[src/rtl/pc_predict_bht.sv]
// pc_predict_bht: fetch-stage next-PC predictor.
// Conditional jumps consult a direct-mapped table of 2-bit saturating
// counters indexed by the low PC bits and trained from execute.
// Define PC_PREDICT_RAS_EN to build the return-address stack for ret;
// without it ret falls through to f_valP and the pipeline's ret stall
// supplies the real target.
module pc_predict_bht #(
  parameter int IDX_BITS  = 4,
  parameter int RAS_DEPTH = 8
) (
  input  logic        clk,
  input  logic        rst_n,
  input  logic        f_stall,
  input  logic [3:0]  f_icode,
  input  logic [3:0]  f_ifun,
  input  logic [63:0] f_pc,
  input  logic [63:0] f_valC,
  input  logic [63:0] f_valP,
  input  logic        e_upd,
  input  logic [63:0] e_pc,
  input  logic        e_Cnd,
  output logic [63:0] predPC,
  output logic        f_pred_taken
);

  localparam int NENT = 1 << IDX_BITS;

  localparam logic [3:0] I_JXX  = 4'h7;
  localparam logic [3:0] I_CALL = 4'h8;
  localparam logic [3:0] I_RET  = 4'h9;

  // Untagged: PCs that share low bits share a counter.
  logic [1:0] bht [NENT];
  logic [1:0] ctr;

  assign ctr = bht[f_pc[IDX_BITS-1:0]];

  for (genvar i = 0; i < NENT; i++) begin : g_bht
    // Per-entry counter: up on taken, down on not-taken, both saturating.
    // Resets to weakly taken so a cold table behaves like always-taken.
    always_ff @(posedge clk or negedge rst_n) begin
      if (!rst_n) begin
        bht[i] <= 2'b10;
      end else if (e_upd && (e_pc[IDX_BITS-1:0] == IDX_BITS'(i))) begin
        if (e_Cnd && (bht[i] != 2'b11))
          bht[i] <= bht[i] + 2'b01;
        else if (!e_Cnd && (bht[i] != 2'b00))
          bht[i] <= bht[i] - 2'b01;
      end
    end
  end

`ifdef PC_PREDICT_RAS_EN
  localparam int PW = $clog2(RAS_DEPTH);
  localparam logic [PW:0] FULL = (PW+1)'(RAS_DEPTH);

  // tos points at the current top entry; cnt is occupancy, saturating at
  // RAS_DEPTH. Once full, a push wraps over the oldest entry.
  logic [63:0]   ras [RAS_DEPTH];
  logic [PW-1:0] tos;
  logic [PW-1:0] tos_nxt;
  logic [PW:0]   cnt;
  logic          ras_hit;
  logic          do_push;
  logic          do_pop;

  assign tos_nxt = tos + PW'(1);
  assign ras_hit = (cnt != '0);
  // Only the unstalled cycle of a call/ret moves the stack, so a held
  // instruction acts exactly once.
  assign do_push = !f_stall && (f_icode == I_CALL);
  assign do_pop  = !f_stall && (f_icode == I_RET) && ras_hit;

  // Stack pointer and occupancy; underflowing ret leaves both untouched.
  always_ff @(posedge clk or negedge rst_n) begin
    if (!rst_n) begin
      tos <= '0;
      cnt <= '0;
    end else if (do_push) begin
      tos <= tos_nxt;
      if (cnt != FULL) cnt <= cnt + 1'b1;
    end else if (do_pop) begin
      tos <= tos - PW'(1);
      cnt <= cnt - 1'b1;
    end
  end

  // Return-address storage; contents are meaningless until pushed.
  always_ff @(posedge clk) begin
    if (do_push) ras[tos_nxt] <= f_valP;
  end
`endif

  // Next-PC select; the counter is read before any same-cycle training.
  always_comb begin
    predPC       = f_valP;
    f_pred_taken = 1'b0;
    case (f_icode)
      I_JXX: begin
        if ((f_ifun == 4'h0) || ctr[1]) begin
          predPC       = f_valC;
          f_pred_taken = 1'b1;
        end
      end
      I_CALL: begin
        predPC       = f_valC;
        f_pred_taken = 1'b1;
      end
      I_RET: begin
`ifdef PC_PREDICT_RAS_EN
        if (ras_hit) begin
          predPC       = ras[tos];
          f_pred_taken = 1'b1;
        end
`endif
      end
      default: ;
    endcase
  end

  // Upper PC bits do not take part in indexing.
  logic unused_ok;
  assign unused_ok = ^{f_pc[63:IDX_BITS], e_pc[63:IDX_BITS], f_stall, ctr[0]};

endmodule

[config.mk]
export PLATFORM = asap7
export DESIGN_NAME = pc_predict_bht
export DESIGN_NICKNAME = d
export VERILOG_FILES = /design/src/rtl/pc_predict_bht.sv
export SDC_FILE = /design/constraint.sdc
export NUM_CORES = 1
export LEC_CHECK = 0
export BUFFER_PORTS_ARGS = -buffer_cell BUFx2_ASAP7_75t_R
export CORE_MARGIN = 1
export CORE_UTILIZATION = 40
export CORNER = TC
export CTS_CLUSTER_DIAMETER = 25
export DETAILED_ROUTE_END_ITERATION = 7
export GPL_ROUTABILITY_DRIVEN = 0
export GPL_TIMING_DRIVEN = 0
export HOLD_SLACK_MARGIN = 10.0
export PLACE_DENSITY = 0.86
export SKIP_LAST_GASP = 1
export SYNTH_ARGS = -nofsm -noshare
export SYNTH_HDL_FRONTEND = slang
export SYNTH_SLANG_ARGS = --single-unit
[constraint.sdc]
# times in ps, capacitances in fF
create_clock -name clk -period 320 [get_ports clk]
set_input_delay 16 -clock clk [delete_from_list [all_inputs] [get_ports clk]]
set_output_delay 16 -clock clk [all_outputs]
set_load 3 [all_outputs]
==> impl_metrics.ini, run 1 <==
[die]
die_h_um = 12.80
num_rows = 39
start_util_pct = 41.25
io_pins = 334
dieArea_um2 = 163.9
fp.dieW_um = 12.80
coreArea_um2 = 113.2

[routing]
ant_nets = 0
vias = 5210
route.detailed.drc = 0
drtIter0Drc = 86
dr.pass1.iters = 4
routedWlPerCell_um = 2.503
wirelength_um = 1850
viasPerCell = 7.050

[power]
clock_power_share_pct = 21.5
combPwrFrac_pct = 51.0
power_switching_mw = 0.1479
sw_frac_of_total_pct = 35.55
irDropWorstVdd_uv = 2609
seqPwrFrac_pct = 27.5
p_int_mw = 0.2680
p_leak_nw = 64.51
power_density_nw_per_um2 = 5906

[timing]
layout_min_cycle_time_ps = 385.7
relSlewSlack_pct = 65.08
hold_violations = 0
maxClockFrequency_mhz = 2593
report.final.setup_viol = 65
tns_ps = -3926
final_max_slew_viol_count = 0
finalClockSkew_ps = 2.561
finalCritPeriodShare_pct = 120.5
setup_ws_ps = -65.68
tightest_slew_ps = 111.7
rsz0062_at_grt = yes

[grt]
grt_max_degree = 18
gr-total-overflow = 0
grt_pass1_vias = 4780
grtUsageTotal_pct = 13.26
grt_pass1_wl_um = 2682

[setup_path]
timing.rr.start = bht[4]
crit_type = reg2out
cp-startpoint = bht[3]
cp-start-kind = flop
critPathMaxFanout = 10
end_kind = output port
required_ps = 304
crit_arrival_ps = 370

[synth]
syn_area_per_cell_um2 = 0.1173
seq_area_frac_synth_pct = 25.99
yosysWarningCount = 1
syn_inst = 398
ys_ff_latch = 32
synthDistinctLibCells = 26
synth_area_um2 = 46.67

[finish]
antennaDiodeCount = 0
largest_reg_flops = 32
nFillCells = 561
multi_input_area_um2 = 29.45
fin_cells = 739
largest_registers = bht (32)
fin_nets = 930
regMostFlops = bht
ff_latch_area_um2 = 12.13
drive_gt1_share_pct = 55.98
fin_area_um2 = 70.42
area_delta_synth_final_pct = 50.89

[clock_network]
ctsRootBufferMaster = BUFx4
clock-sinks = 32
path_clk_slew_ps = 20
cts_tree = done
cts_buffers = 5
htreeDepth = 2
clk_latency_ps = 55
clk_path_buf_depth = 2

[flow_run]
drv_cap = 0

[min_path]
hp-start = e_pc[2]
hp-class = in2reg

[placement]
dp.cells = 718
place_area_um2 = 65.68
hpwl_um = 1521
port_buffers = 211

[outcome]
status = complete, but fails checks
violations = setup timing
logic make-up (layout without fill, tap and decap cells):
group                  count (synthesis)  after routing  share of synthesized area (%)
AO/OA/AOI/OAI                        157            157                          35.68
AND/OR/NAND/NOR                      145            145                          27.43
buffers and inverters                 63            295                          10.81
flip-flops                            32             32                          25.99
other                                  1             32                        0.09372
final timing paths:
kind / to / slack, ps / cells past startpoint
setup / recovery: predPC[49] / -66 / 9
hold / removal: bht[30] / 16 / 3
setup reg to reg: bht[4] / 142 / 4
hold reg to reg: bht[9] / 61 / 1
max in group asynchronous: bht[12] / 222 / 4
min in group asynchronous: bht[1] / 17 / 3
worst max-delay path, cell delays in order (launching register included):
cell and delay, ps:
DFFASRHQNx1 74, NAND2x1 13, OA211x2 37, OA33x2 38
AO21x2 37, BUFx12f 24, BUFx6f 21, AND3x1 19
AO21x2 26, BUFx4f 20
per-stage QoR:
step / utilization, % / power (mW) / hold WS (ps) / setup slack [ps]
final: 62.23 / 0.4159 / 16.35 / -65.68
after CTS: 62.11 / 0.4165 / 16.40 / -61.68
after global routing: 62.23 / 0.4289 / 18.35 / -70.93
after global placement: 58.05 / 0.3041 / 48.74 / -7.299
after detailed placement: 58.05 / 0.3066 / 50.54 / -8.726
after floorplan: - / 0.2326 / -10.67 / 29.72
cells in the mapped netlist (all sizes together):
library cell  number  area, um^2
AND2               8      0.6998
AND3              76       6.648
AND4               2      0.2041
AO21              94       9.113
AO221              3      0.4374
AOI21              3      0.3499
AOI22              1      0.1458
AOI221             4      0.8165
BUF               30       3.601
DFFASRHQN         32       12.13
INV               33       1.443
NAND2             34       3.033
NOR2              11      0.9623
OA21              23       2.347
OA211              8      0.9331
OA33               2      0.2916
OAI21             19       2.216
OR2                2      0.1750
OR3               10      0.8748
OR4                2      0.2041
TIEHI              1     0.04374
layer usage:
| metal | up-vias | global-route usage, % | wire length (um) | part of all wire [%] |
|---|---|---|---|---|
| M2 | 2641 | 27.33 | 526 | 28 |
| M1 | 1902 | - | - | - |
| M5 | 2 | 8.753 | 214 | 12 |
| M7 | - | 0 | 0 | 0 |
| M4 | 116 | 6.145 | 351 | 19 |
| M3 | 549 | 23.71 | 757 | 41 |
| M6 | 0 | 0 | 0 | 0 |
cells in the final DEF (no fill, tap or decap), types with 11 or more instances in the layout:
cell type / instances
OA21x2: 23
BUFx6f: 28
BUFx4f: 14
AND3x1: 76
TIEHIx1: 32
DFFASRHQNx1: 32
AO21x2: 61
OAI21x1: 19
BUFx3: 43
BUFx2: 165
NAND2x1: 33
AO21x1: 33
INVx1: 30
NOR2x1: 11
area by class of cell:
class | count | area share, %
well taps | 78 | 3.230
plain buffers | 29 | 5.507
clock buffers | 7 | 1.222
flip-flops and latches | 32 | 17.23
repair buffers | 226 | 26.89
tie cells | 32 | 1.988
multi-input cells | 302 | 41.82
inverters | 33 | 2.112
power groups by stage:
| stage | sequential (mW) | combinational, mW | clock, mW |
|---|---|---|---|
| after floorplan | 0.116 | 0.117 | 0 |
| after global placement | 0.117 | 0.187 | 0 |
| after detailed placement | 0.117 | 0.189 | 0 |
| after CTS | 0.114 | 0.213 | 0.0891 |
| after global routing | 0.115 | 0.221 | 0.0934 |
| final | 0.114 | 0.212 | 0.0896 |
repair_timing:
item                       CTS  global route
setup buffers                8             3
resized for setup          108             2
gates cloned                 1             0
hold buffers                 3             0
hold endpoints to repair    16             0
setup endpoints to repair   65            65
pin swaps                    9             9
Note: power is estimated with default switching activity, not from simulation.
==> run 2, diff against run 1 <==
--- a/config.mk
+++ b/config.mk
@@ -5,16 +5,17 @@
 export SDC_FILE = /design/constraint.sdc
 export NUM_CORES = 1
 export LEC_CHECK = 0
+export ABC_AREA = 1
 export BUFFER_PORTS_ARGS = -buffer_cell BUFx2_ASAP7_75t_R
 export CORE_MARGIN = 1
-export CORE_UTILIZATION = 40
+export CORE_UTILIZATION = 48
 export CORNER = TC
 export CTS_CLUSTER_DIAMETER = 25
 export DETAILED_ROUTE_END_ITERATION = 7
 export GPL_ROUTABILITY_DRIVEN = 0
 export GPL_TIMING_DRIVEN = 0
 export HOLD_SLACK_MARGIN = 10.0
-export PLACE_DENSITY = 0.86
+export PLACE_DENSITY = 0.87
 export SKIP_LAST_GASP = 1
 export SYNTH_ARGS = -nofsm -noshare
 export SYNTH_HDL_FRONTEND = slang
==> run 2 against run 1 <==
The flow still finishes with violations (setup timing). Sequential share of layout area shrank 5.9 points. Worst setup slack gained 22 ps. Sequential power up 61%. Final area rose by 52%. Area after synthesis increased by 70%. Maximum frequency increased by 6.1%. Global-route usage decreased by 1.5 points. Critical endpoint is now predPC[28]. Largest cell class unchanged.
==> impl_metrics.ini, run 2 <==
[grt]
grtUsageTotal_pct = 11.75
grt_max_degree = 18
grt_pass1_wl_um = 3430
grt_pass1_vias = 6851
gr-total-overflow = 0

[timing]
whs_ps = 13.06
maxClockFrequency_mhz = 2751
final_max_slew_viol_count = 0
hold_violations = 0
relSlewSlack_pct = 66.25
report.final.setup_viol = 65
layout_min_cycle_time_ps = 363.4
finalCritPeriodShare_pct = 113.6
tns_ps = -2273
rsz0062_at_grt = yes
tightest_slew_ps = 108.0
finalClockSkew_ps = 2.710
setup_ws_ps = -43.44

[setup_path]
r2r_slack_ps = 148
cp-start-kind = flop
end_kind = output port
critPathMaxFanout = 10
crit_arrival_ps = 347
crit_type = reg2out
required_ps = 304

[finish]
drive_gt1_share_pct = 37.95
regMostFlops = bht
fin_nets = 1206
largest_registers = bht (32)
multi_input_area_um2 = 58.61
area_delta_synth_final_pct = 34.79
largest_reg_flops = 32
ff_latch_area_um2 = 12.13
final_cell_mix = 185 x BUFx2, 134 x OAI21x1, 108 x INVx1, 76 x NAND2x1, 64 x AOI22x1
final_common_cell = BUFx2
nFillCells = 754
antennaDiodeCount = 0
fin_cells = 1032

[power]
sw_frac_of_total_pct = 44.82
power_density_nw_per_um2 = 7252
clock_power_share_pct = 10.8
p_int_mw = 0.4287
power_switching_mw = 0.3483
irDropWorstVdd_uv = 2248
p_leak_nw = 84.31
seqPwrFrac_pct = 23.6
combPwrFrac_pct = 65.6

[min_path]
hp-class = in2reg

[clock_network]
clk_path_buf_depth = 2
path_clk_slew_ps = 20
htreeDepth = 2
cts_tree = done
cts_buffers = 5
clk_latency_ps = 54
ctsRootBufferMaster = BUFx4
clock-sinks = 32

[synth]
ys.flop_type = DFFASRHQNx1
synth_top_area_cell = OAI21x1
seq_area_frac_synth_pct = 15.26
ys_ff_latch = 32
async_reset_ff_share_pct = 100.0
synth_top_cell_area_share_pct = 19.66
synth.area.top_cells = OAI21x1 20%, DFFASRHQNx1 15%, NOR3x1 13%
netlist_top_cells_count = 134 x OAI21x1, 110 x INVx1, 76 x NAND2x1
syn_area_per_cell_um2 = 0.1181
syn_inst = 673
synth_most_common_cell = OAI21x1
yosysWarningCount = 1
synthDistinctLibCells = 28
synth_area_um2 = 79.49

[routing]
ant_nets = 0
routedWlPerCell_um = 2.176
viasPerCell = 7.163
wirelength_um = 2246
route.detailed.drc = 0
vias = 7392
m2_length_um = 721
drtIter0Drc = 155
dr_wl_m3_um = 1096
wl_m4_um = 287
dr.pass1.iters = 4

[placement]
hpwl_um = 1678
dp.cells = 1006
port_buffers = 208

[outcome]
violations = setup timing
status = complete, but fails checks

[die]
num_rows = 47
start_util_pct = 48.94
coreArea_um2 = 162.4
io_pins = 334
dieArea_um2 = 221.1
fp.dieW_um = 14.87
die_h_um = 14.87

[flow_run]
drv_cap = 0
==> run 2: through the flow <==
step	utilization, %	setup WS (ps)	power [mW]	instance area (um^2)
2_1_floorplan	-	57.32	0.5276	80.85
3_3_place_gp	60.80	13.40	0.6242	98.75
3_5_place_dp	60.80	13.89	0.6301	98.75
4_1_cts	64.23	-33.35	0.7565	104.3
5_1_grt	65.98	-53.24	0.8034	107.1
6_report	65.98	-43.44	0.7771	107.1
==> run 2: layer usage <==
layer / vias to the layer above / GRT usage (%) / share of wire, %
M1: 2787 / - / -
M2: 3900 / 26.53 / 32
M3: 580 / 23.76 / 49
M4: 119 / 2.697 / 13
M5: 4 / 3.944 / 6.1
M6: 2 / 0 / 0
M7: - / 0 / 0.045
==> run 2: logic make-up (layout without fill, tap and decap cells) <==
logic type,count (synthesis),after routing,share of synthesized area (%)
AOI/OAI and AO/OA,286,286,42.74
adders and majority gates,5,5,0.8254
buffers and inverters,169,403,15.41
DFF,32,32,15.26
other,1,32,0.05503
and+or+nand+nor,180,180,25.72
==> run 2: area by class of cell <==
cell class              instances  area share (%)
well taps                      94           2.558
plain buffers                  56           6.722
clock buffers                   8          0.7756
multi-input cells             471           54.70
tie cells                      32           1.306
repair buffers                227           17.93
inverters                     112           4.681
flip-flops and latches         32           11.32
==> run 2: final timing paths <==
| kind | start | to | cells after the start |
|---|---|---|---|
| max | bht[1] | predPC[28] | 9 |
| min | e_Cnd | bht[3] | 4 |
| max reg2reg | bht[17] | bht[16] | 4 |
| min reg2reg | bht[31] | bht[31] | 2 |
| max in group asynchronous | rst_n | bht[2] | 4 |
| min in group asynchronous | rst_n | bht[5] | 3 |
==> run 2: worst max-delay path, cell delays in order (launching register included) <==
cell and delay (ps):
DFFASRHQNx1 65, AND2x2 28, AOI211x1 17, OAI21x1 13
AOI21x1 21, BUFx4f 33, BUFx5 46, NOR3x1 24
OAI21x1 19, BUFx3 24
==> run 2: power by group through the flow <==
| stage | logic [mW] | clock network [mW] | registers (mW) |
|---|---|---|---|
| 4_1_cts | 0.489 | 0.0849 | 0.183 |
| 3_5_place_dp | 0.442 | 0 | 0.188 |
| 5_1_grt | 0.530 | 0.0878 | 0.186 |
| 3_3_place_gp | 0.437 | 0 | 0.187 |
| 2_1_floorplan | 0.345 | 0 | 0.182 |
| 6_report | 0.510 | 0.0838 | 0.184 |
==> run 2: timing repair <==
action,CTS,global route
setup buffers,6,0
hold buffers,3,0
resized for setup,94,24
endpoints found under the hold margin,16,0
pin swaps,51,10
gates cloned,10,0
setup endpoints to repair,65,65
==> run 3, diff against run 2 <==
--- a/config.mk
+++ b/config.mk
@@ -7,8 +7,10 @@
 export LEC_CHECK = 0
 export ABC_AREA = 1
 export BUFFER_PORTS_ARGS = -buffer_cell BUFx2_ASAP7_75t_R
+export CELL_PAD_IN_SITES_DETAIL_PLACEMENT = 1
+export CELL_PAD_IN_SITES_GLOBAL_PLACEMENT = 1
 export CORE_MARGIN = 1
-export CORE_UTILIZATION = 48
+export CORE_UTILIZATION = 35
 export CORNER = TC
 export CTS_CLUSTER_DIAMETER = 25
 export DETAILED_ROUTE_END_ITERATION = 7
==> run 3 against run 2 <==
The run still ends with setup timing unresolved. Critical endpoint is now predPC[39]. Clock-buffer cell count fell by 1. Global-route usage fell by 2.2 points. Largest power group unchanged. Final area fell by 2.1%. Flip-flop and latch count did not move. Via count fell by 0.77%. Wire length up 5.4%. Largest cell class unchanged.
==> impl_metrics.ini, run 3 (same netlist as run 2, synthesis figures left out) <==
[min_path]
holdPathStages = 4
hp-class = in2reg

[routing]
dr.pass1.iters = 3
ant_nets = 0
routedWlPerCell_um = 2.246
vias = 7335
wirelength_um = 2367
viasPerCell = 6.959
drtIter0Drc = 58
route.detailed.drc = 0

[timing]
setup_ws_ps = -32.22
maxClockFrequency_mhz = 2839
relSlewSlack_pct = 64.97
layout_min_cycle_time_ps = 352.2
final_max_slew_viol_count = 0
hold_violations = 0
tightest_slew_ps = 112.1
finalCritPeriodShare_pct = 110.1
finalClockSkew_ps = 3.078
rsz0062_at_grt = yes
tns_ps = -1829
report.final.setup_viol = 65

[power]
sw_frac_of_total_pct = 43.88
irDropWorstVdd_uv = 2413
p_int_mw = 0.4299
power_switching_mw = 0.3362
clock_power_share_pct = 10.9
power_density_nw_per_um2 = 7303
combPwrFrac_pct = 65.2
seqPwrFrac_pct = 23.9
p_leak_nw = 84.21

[grt]
grt_max_degree = 18
gr-total-overflow = 0
grt_pass1_vias = 7238
grt_pass1_wl_um = 3573
grtUsageTotal_pct = 9.510

[setup_path]
cp_num_cells = 12
reg2reg_depth = 5
cp_top_family = buffers and inverters
cp-start-kind = flop
required_ps = 304
critPathMaxFanout = 6
path_buf_inv = 5
path_cells = INVx1 -> NAND2x1 -> NAND2x1 -> AOI21x1 -> OAI21x1 -> BUFx6f -> BUFx16f -> BUFx12f -> OAI21x1 -> NAND2x1 -> OAI21x1 -> BUFx3
crit_type = reg2out
cp_slowest_cell = DFFASRHQNx1
crit_arrival_ps = 336
end_kind = output port
slowest_delay_ps = 68

[finish]
regMostFlops = bht
antennaDiodeCount = 0
final_common_cell = BUFx2
fin_nets = 1213
largest_reg_flops = 32
fin_area_um2 = 104.9
largest_registers = bht (32)
drive_gt1_share_pct = 35.59
nFillCells = 1622
final_cell_mix = 203 x BUFx2, 134 x OAI21x1, 108 x INVx1, 76 x NAND2x1
fin_util_pct = 47.06
area_delta_synth_final_pct = 31.99

[die]
start_util_pct = 35.66
die_h_um = 17.07
io_pins = 334
dieArea_um2 = 291.4
num_rows = 55
fp.dieW_um = 17.07
coreArea_um2 = 222.9

[clock_network]
ctsRootBufferMaster = BUFx4
cts_buffers = 5
clk_path_buf_depth = 2
cts_tree = done
clk_latency_ps = 54
clock-sinks = 32
htreeDepth = 2
path_clk_slew_ps = 19

[placement]
place_area_um2 = 99.22
hpwl_um = 1837
port_buffers = 208

[outcome]
violations = setup timing
status = complete, but fails checks

[flow_run]
drv_cap = 0
-- run 3: cell types whose count changed in the layout (fill, tap and decap cells not counted), sizes merged --
cell / before / now
BUF: 291 / 297
-- run 3: worst register-to-register path, stage by stage (launching register included) --
cell and delay (ps):
DFFASRHQNx1 66, INVx1 19, BUFx3 21, AO21x1 20, OA211x2 36, AO21x1 23
-- run 3: cell type report --
class	count	area [um^2]	area share, %
Buffer	57	7.975	7.601
Clock buffer	7	0.7873	0.7504
Inverter	112	5.016	4.780
Multi-Input combinational cell	471	55.13	52.54
Sequential cell	32	12.13	11.56
Tap cell	110	3.208	3.057
Tie cell	32	1.400	1.334
Timing Repair Buffer	233	19.27	18.37
-- run 3: routing by layer --
layer / vias up / wire (um) / track usage (%)
M7: - / 0 / 0
M6: 4 / 0 / 0
M5: 4 / 111 / 2.332
M4: 115 / 236 / 1.787
M3: 397 / 1177 / 20.64
M2: 3993 / 842 / 21.11
M1: 2822 / - / -
-- run 3: metrics by stage --
step                      instances  setup slack [ps]  hold WS [ps]  power [mW]
final                          1054            -32.22         12.95      0.7662
after CTS                      1050            -31.33         12.11      0.7596
after detailed placement       1022             11.66         50.83      0.6342
after floorplan                 704             57.32        -10.67      0.5276
after global routing           1054            -47.08         14.19      0.7953
after global placement         1022             11.48         50.54      0.6261
-- run 3: worst paths after layout --
kind                       startpoint         end  slack [ps]
min reg2reg                   bht[27]     bht[27]          78
min                             e_Cnd     bht[31]          13
max reg2reg                   bht[31]     bht[30]         133
min in group asynchronous       rst_n     bht[13]          18
max in group asynchronous       rst_n     bht[26]         216
max                           bht[31]  predPC[39]         -32
-- run 3: power groups by stage --
stage	sequential, mW	clock (mW)	combinational [mW]
finish	0.183	0.0836	0.500
CTS	0.183	0.0847	0.492
floorplan	0.182	0	0.345
detailed placement	0.188	0	0.446
global route	0.186	0.0878	0.522
global placement	0.187	0	0.439
-- run 3: timing repair --
action | in CTS | in global routing
pin swaps | 2 | 5
cloned | 8 | 1
endpoints found under the setup margin | 65 | 65
endpoints found under the hold margin | 16 | 0
gates resized for setup | 75 | 9
hold buffers | 3 | 0
setup buffers | 10 | 3
